--- config.mk ---
export PLATFORM = asap7
export DESIGN_NAME = mc_controller
export DESIGN_NICKNAME = d
export VERILOG_FILES = /design/src/rtl/mc_pkg.sv /design/src/rtl/mc_alu_decode.sv /design/src/rtl/mc_controller.sv
export SDC_FILE = /design/constraint.sdc
export NUM_CORES = 1
export LEC_CHECK = 0
export ABC_AREA = 1
export BUFFER_PORTS_ARGS = -buffer_cell BUFx3_ASAP7_75t_R
export CAP_MARGIN = 20
export CELL_PAD_IN_SITES_DETAIL_PLACEMENT = 1
export CELL_PAD_IN_SITES_GLOBAL_PLACEMENT = 1
export CORE_MARGIN = 1.2
export CORE_UTILIZATION = 40
export CORNER = BC
export CTS_BUF_LIST = BUFx8_ASAP7_75t_R BUFx16f_ASAP7_75t_R
export CTS_CLUSTER_SIZE = 10
export DETAILED_ROUTE_END_ITERATION = 8
export PLACE_DENSITY = 0.79
export SKIP_LAST_GASP = 1
export SLEW_MARGIN = 10
export SYNTH_ARGS = -nofsm -noshare
export SYNTH_HDL_FRONTEND = slang
export SYNTH_SLANG_ARGS = --single-unit
--- constraint.sdc ---
# times in ps, capacitances in fF
create_clock -name clk -period 180 [get_ports clk]
set_input_delay 18 -clock clk [delete_from_list [all_inputs] [get_ports clk]]
set_output_delay 18 -clock clk [all_outputs]
set_load 0.5 [all_outputs]
--- src/rtl/mc_pkg.sv ---
// Shared types and encodings for the multi-cycle RV32I control sequencer.
package mc_pkg;

  typedef enum logic [2:0] {
    S_FETCH, S_DECODE, S_EXEC, S_MEM, S_WB, S_TRAP
  } state_e;

  localparam logic [6:0] OP_R      = 7'b0110011;
  localparam logic [6:0] OP_IMM    = 7'b0010011;
  localparam logic [6:0] OP_LOAD   = 7'b0000011;
  localparam logic [6:0] OP_STORE  = 7'b0100011;
  localparam logic [6:0] OP_BRANCH = 7'b1100011;
  localparam logic [6:0] OP_JAL    = 7'b1101111;
  localparam logic [6:0] OP_JALR   = 7'b1100111;
  localparam logic [6:0] OP_LUI    = 7'b0110111;
  localparam logic [6:0] OP_AUIPC  = 7'b0010111;

  localparam logic [3:0] CC_AND  = 4'b0000;
  localparam logic [3:0] CC_OR   = 4'b0001;
  localparam logic [3:0] CC_ADD  = 4'b0010;
  localparam logic [3:0] CC_XOR  = 4'b0011;
  localparam logic [3:0] CC_SLL  = 4'b0100;
  localparam logic [3:0] CC_SRL  = 4'b0101;
  localparam logic [3:0] CC_SUB  = 4'b0110;
  localparam logic [3:0] CC_SRA  = 4'b0111;
  localparam logic [3:0] CC_SLT  = 4'b1000;
  localparam logic [3:0] CC_SLTU = 4'b1001;
  localparam logic [3:0] CC_BEQ  = 4'b1010;
  localparam logic [3:0] CC_BNE  = 4'b1011;
  localparam logic [3:0] CC_BLT  = 4'b1100;
  localparam logic [3:0] CC_BGE  = 4'b1101;
  localparam logic [3:0] CC_BLTU = 4'b1110;
  localparam logic [3:0] CC_BGEU = 4'b1111;

  localparam logic [1:0] PC_PLUS4 = 2'b00;
  localparam logic [1:0] PC_IMM   = 2'b01;
  localparam logic [1:0] PC_ALU   = 2'b10;

  localparam logic [1:0] RW_RESULT = 2'b00;
  localparam logic [1:0] RW_PC4    = 2'b01;
  localparam logic [1:0] RW_IMM    = 2'b10;
  localparam logic [1:0] RW_PCIMM  = 2'b11;

  function automatic logic uses_imm(input logic [6:0] op);
    return (op == OP_IMM) || (op == OP_LOAD) || (op == OP_STORE) || (op == OP_JALR);
  endfunction

endpackage

--- src/rtl/mc_alu_decode.sv ---
// Maps the latched instruction fields to the ALU operation code.
module mc_alu_decode
  import mc_pkg::*;
#(
  parameter int ALU_CC_W = 4
) (
  input  logic [6:0]          opcode,
  input  logic [2:0]          funct3,
  input  logic [6:0]          funct7,
  output logic [ALU_CC_W-1:0] alu_cc
);

  logic [3:0] cc;
  logic       unused_f7;

  // Only bit 5 of funct7 distinguishes RV32I operations.
  assign unused_f7 = ^{funct7[6], funct7[4:0]};

  always_comb begin
    cc = CC_AND;
    case (opcode)
      OP_R, OP_IMM: begin
        case (funct3)
          3'b000:  cc = (opcode == OP_R && funct7[5]) ? CC_SUB : CC_ADD;
          3'b001:  cc = CC_SLL;
          3'b010:  cc = CC_SLT;
          3'b011:  cc = CC_SLTU;
          3'b100:  cc = CC_XOR;
          3'b101:  cc = funct7[5] ? CC_SRA : CC_SRL;
          3'b110:  cc = CC_OR;
          default: cc = CC_AND;
        endcase
      end
      OP_LOAD, OP_STORE, OP_JALR: cc = CC_ADD;
      OP_BRANCH: begin
        case (funct3)
          3'b000:  cc = CC_BEQ;
          3'b001:  cc = CC_BNE;
          3'b100:  cc = CC_BLT;
          3'b101:  cc = CC_BGE;
          3'b110:  cc = CC_BLTU;
          3'b111:  cc = CC_BGEU;
          default: cc = CC_AND;
        endcase
      end
      default: cc = CC_AND;
    endcase
  end

  assign alu_cc = ALU_CC_W'(cc);

endmodule

--- src/rtl/mc_controller.sv ---
// FETCH/DECODE/EXEC/MEM/WB sequencer driving the RV32I datapath controls.
module mc_controller
  import mc_pkg::*;
#(
  parameter int ALU_CC_W = 4,
  parameter int CNT_W    = 32
) (
  input  logic                clk,
  input  logic                reset,
  input  logic [6:0]          opcode,
  input  logic [2:0]          Funct3,
  input  logic [6:0]          Funct7,
  input  logic                AluZero,
  input  logic                mem_ready,
  output logic                IRWrite,
  output logic                PCWrite,
  output logic [1:0]          PCSel,
  output logic                RegWrite,
  output logic                MemtoReg,
  output logic                ALUsrc,
  output logic                MemWrite,
  output logic                MemRead,
  output logic [1:0]          RWSel,
  output logic [ALU_CC_W-1:0] ALU_CC,
  output logic                retire,
  output logic                illegal,
  output logic [CNT_W-1:0]    retired_cnt
);

  state_e               state_q, state_d;
  logic [6:0]           op_q, op_d;
  logic [2:0]           f3_q, f3_d;
  logic [6:0]           f7_q, f7_d;
  logic [CNT_W-1:0]     cnt_q, cnt_d;
  logic                 illegal_q, illegal_d;
  logic [ALU_CC_W-1:0]  dec_cc;
  logic                 is_load, is_store, is_branch, retire_c;

  mc_alu_decode #(.ALU_CC_W(ALU_CC_W)) u_alu_decode (
    .opcode (op_q),
    .funct3 (f3_q),
    .funct7 (f7_q),
    .alu_cc (dec_cc)
  );

  assign is_load   = (op_q == OP_LOAD);
  assign is_store  = (op_q == OP_STORE);
  assign is_branch = (op_q == OP_BRANCH);
  assign retire_c  = (state_q == S_WB)
                   || (state_q == S_EXEC && is_branch)
                   || (state_q == S_MEM && is_store && mem_ready);

  always_comb begin
    state_d   = state_q;
    op_d      = op_q;
    f3_d      = f3_q;
    f7_d      = f7_q;
    illegal_d = illegal_q;
    cnt_d     = retire_c ? cnt_q + 1'b1 : cnt_q;
    case (state_q)
      S_FETCH: state_d = S_DECODE;
      S_DECODE: begin
        op_d = opcode;
        f3_d = Funct3;
        f7_d = Funct7;
        case (opcode)
          OP_R, OP_IMM, OP_JALR, OP_LOAD, OP_STORE, OP_BRANCH: state_d = S_EXEC;
          OP_JAL, OP_LUI, OP_AUIPC:                            state_d = S_WB;
          default: begin
            state_d   = S_TRAP;
            illegal_d = 1'b1;
          end
        endcase
      end
      S_EXEC: begin
        if (is_branch)                state_d = S_FETCH;
        else if (is_load || is_store) state_d = S_MEM;
        else                          state_d = S_WB;
      end
      S_MEM:   if (mem_ready) state_d = is_store ? S_FETCH : S_WB;
      S_WB:    state_d = S_FETCH;
      S_TRAP:  state_d = S_TRAP;
      default: state_d = S_FETCH;
    endcase
  end

  always_ff @(posedge clk) begin
    if (!reset) begin
      state_q   <= S_FETCH;
      op_q      <= '0;
      f3_q      <= '0;
      f7_q      <= '0;
      cnt_q     <= '0;
      illegal_q <= 1'b0;
    end else begin
      state_q   <= state_d;
      op_q      <= op_d;
      f3_q      <= f3_d;
      f7_q      <= f7_d;
      cnt_q     <= cnt_d;
      illegal_q <= illegal_d;
    end
  end

  // Every output is forced low while reset is held so an aborted instruction cannot commit.
  always_comb begin
    IRWrite     = 1'b0;
    PCWrite     = 1'b0;
    PCSel       = PC_PLUS4;
    RegWrite    = 1'b0;
    MemtoReg    = 1'b0;
    ALUsrc      = 1'b0;
    MemWrite    = 1'b0;
    MemRead     = 1'b0;
    RWSel       = RW_RESULT;
    ALU_CC      = '0;
    retire      = 1'b0;
    illegal     = 1'b0;
    retired_cnt = '0;
    if (reset) begin
      illegal     = illegal_q;
      retired_cnt = cnt_q;
      case (state_q)
        S_FETCH: IRWrite = 1'b1;
        S_EXEC: begin
          ALU_CC = dec_cc;
          ALUsrc = uses_imm(op_q);
        end
        S_MEM: begin
          ALU_CC   = dec_cc;
          ALUsrc   = uses_imm(op_q);
          MemRead  = is_load;
          MemWrite = is_store;
        end
        S_WB: begin
          RegWrite = 1'b1;
          MemtoReg = is_load;
          case (op_q)
            OP_JAL, OP_JALR: RWSel = RW_PC4;
            OP_LUI:          RWSel = RW_IMM;
            OP_AUIPC:        RWSel = RW_PCIMM;
            default:         RWSel = RW_RESULT;
          endcase
        end
        default: ;
      endcase
      if (retire_c) begin
        retire  = 1'b1;
        PCWrite = 1'b1;
        if (op_q == OP_JAL || (is_branch && AluZero)) PCSel = PC_IMM;
        else if (op_q == OP_JALR)                     PCSel = PC_ALU;
      end
    end
  end

endmodule

==> impl_results.md <==
- Critical Path Max Stage Delay: about 46 ps
- Synth Flop Type: DFFHQNx1
- Synthesized-area fraction occupied by adder cells: 0
- Syn nets: roughly 450
- Register area: 13.7 um2
- # DRC: 0
- Main combinational cell family by area after synthesis: simple AND/OR/NAND/NOR gates
- Post-DP HPWL: 874 um
- Total gr overflow: 0
- CTS sink count: 47
- Critical Path, Cell by Cell: INVx4, NOR2x2, NAND2x2, NOR2x2, AOI21x1, NAND2x2, BUFx6f, AND2x4, AND2x4, BUFx3
- Post-synthesis xor/xnor area fraction: 0.0223
- Worst-Skew Late Latency: 39 ps
- Fin crit share: 1.27
- Design area: between 70 and 80 um2
- Die Y: roughly 14 um
- Synth-to-Final Area Change: 40.7%
- Synthesis Warnings: 1
- Unique masters post-synth: 30
- ANT cells: 0
- CTS buffer count: 5
- Placement Cell Area: roughly 64 um2
- Core outline area: ~120 um2
- Die W: approximately 14 um
- Fin Clk Skew: between 2 and 3 ps
- CP max-delay cell: DFFHQNx1
- # IOs: 70
- Vias in the first global route: ~4200
- Setup TNS: -1513 ps
- RSZ-0062 raised after global routing: yes
- Wirelength, routed: about 1200 um
- Commonest cells after routing, fill and taps aside: 138 x BUFx3, 82 x NOR2x1, 46 x DFFHQNx1
- Total of max-cap violations: 0
- Async set-or-reset flop fraction in the synthesized netlist: 0
- Reg2Reg Depth: 12
- RD Place Congestion: 0.522
- HP Class: in2reg
- Failing checks: negative setup slack
- Worst Setup End Kind: output pin
- Initial cell density of the core: 0.408
- Most common cell after layout, fill and taps aside: BUFx3
- Buffers on Ports: 63
- Via density per instance: between 6 and 7
- Largest net degree at the start of global routing: 25
- Worst Path Max Fanout: 4
- Final max-slew violation count: 0
- Fill cells: roughly 910
- Crit Path Class: reg2out
- Max H-tree Level: 2
- CTS tree: built
- Reg clk slew, reported paths: roughly 15 ps
- Number of failing hold endpoints at the final stage: 0
- Worst Tran Pin Value: about 77 ps
- Final worst slack: -48.3 ps
- Root buf cell: BUFx8
- Synthesized cell area: approximately 50 um2
- Rows: between 40 and 50
- Compound-Gate Fraction of Synth Area: 0.179
- Status: finished, violations left
- Final #Nets: 604
- Die area: 186 um2
- Pre-antenna DRT Iters: 3
- Hold Path Depth: 3
- Final ANT Viol Nets: 0
- WHS: 4.41 ps
- Maximum VDD drop: about 6100 uV
- Crit path DAT: 210 ps
- Simple-gate share of the synthesized area: 0.444
- Global-route wire length before repair: 1840 um
- Cell Pwr Density: about 15000 mW/mm2
- Worst Path Required: around 160 ps
- Worst slew margin: 0.761
- Post-route minimum period: roughly 230 ps
- Total Routing Usage GR: 0.0757
- CP Launch Type: flop
- Multi-input gate area: ~35 um2
- Highest clock rate: roughly 4.4 GHz
- Post-Syn Instances: 426
- Tot Pwr: 1.05 mW
- Wirelength per Cell: between 1.5 and 2 um
- Vias: ~4100
- Mean Syn Cell Area: about 0.12 um2
- Leakage power: about 53 nW
- DR iter-0 viols: 38
- Synth Register Bits: 47
- CTS max path bufs: 2
- Final setup violation count: between 40 and 50
- Sequential fraction of the synthesis area: 0.272
- Share of layout cells above drive strength 1: 0.519
==> cell type report <==
type	instances	share of cell area
Sequential cell	47	0.193
Inverter	46	0.0316
Clock inverter	3	0.00329
Multi-Input combinational cell	310	0.490
Timing Repair Buffer	173	0.236
Clock buffer	5	0.0123
Tap cell	82	0.0337
==> synth_stat cells (7+ instances only) <==
library cell / instances / share of area
NAND3x1: 10 / 0.032
AOI21x1: 21 / 0.049
NOR2x2: 15 / 0.043
AND3x1: 30 / 0.052
DFFHQNx1: 47 / 0.27
OA21x2: 25 / 0.051
NOR3x1: 7 / 0.022
AO21x1: 13 / 0.023
NOR2x1: 85 / 0.15
NAND2x1: 28 / 0.049
AND2x2: 25 / 0.043
BUFx2: 20 / 0.029
OAI21x1: 17 / 0.039
INVx1: 43 / 0.037
==> metal layers <==
metal,routed length [um],vias to the layer above,part of all wire,global-route usage
M7,0,-,0,0
M3,643,153,0.53,0.171
M5,33,0,0.027,0.0191
M4,82,41,0.067,0.0200
M1,-,1665,-,-
M6,0,0,0,0
M2,461,2213,0.38,0.154
==> registers in the layout, indices dropped and copies added (netlist names) <==
register and flops:
illegal_q 1, cnt_q 32, f3_q 3, op_q 7, f7_q 1, state_q 3
==> per-stage QoR <==
stage                util  setup slack [ps]  cells
global placement    0.514             -16.2    625
finish              0.573             -48.3    666
detailed placement  0.514             -21.0    625
floorplan               -             -23.7    426
global route        0.573             -56.7    666
CTS                 0.550             -47.6    655
==> worst max-delay path: cells and delay by family (launching register included) <==
| kind | cells | cell delay [ps] |
|---|---|---|
| AOI/OAI and AO/OA | 1 | 16 |
| and+or+nand+nor | 6 | 72 |
| DFF | 1 | 46 |
| buffers and inverters | 3 | 35 |
==> power breakdown <==
| part | total (mW) | leakage (nW) | internal (mW) | switching (mW) |
|---|---|---|---|---|
| combinational | 0.314 | 43.9 | 0.162 | 0.153 |
| sequential | 0.444 | 7.74 | 0.426 | 0.0183 |
| clock | 0.287 | 0.924 | 0.136 | 0.151 |
==> worst paths after layout <==
path | from | end | slack, ps
min | Funct7[5] | f7_q[5]$_SDFFE_PN0P_ | 4
max | op_q[4]$_SDFFE_PN0P_ | PCSel[0] | -48
min reg2reg | cnt_q[31]$_SDFFE_PN0P_ | cnt_q[31]$_SDFFE_PN0P_ | 51
max reg2reg | op_q[4]$_SDFFE_PN0P_ | cnt_q[22]$_SDFFE_PN0P_ | -45
==> repair_timing <==
| item | in CTS | in global routing |
|---|---|---|
| gates resized for setup | 26 | 38 |
| setup buffers | 10 | 12 |
| hold buffers | 12 | 0 |
| endpoints found under the hold margin | 12 | 0 |
| cloned | 0 | 1 |
| pin swaps | 14 | 33 |
| setup endpoints to repair | 47 | 49 |
==> cells by family after synthesis <==
group           after synthesis
simple gates                220
compound gates               83
buf+inv                      69
flops                        47
xor+xnor                      7
No activity file was read; power rests on OpenSTA's default activity.
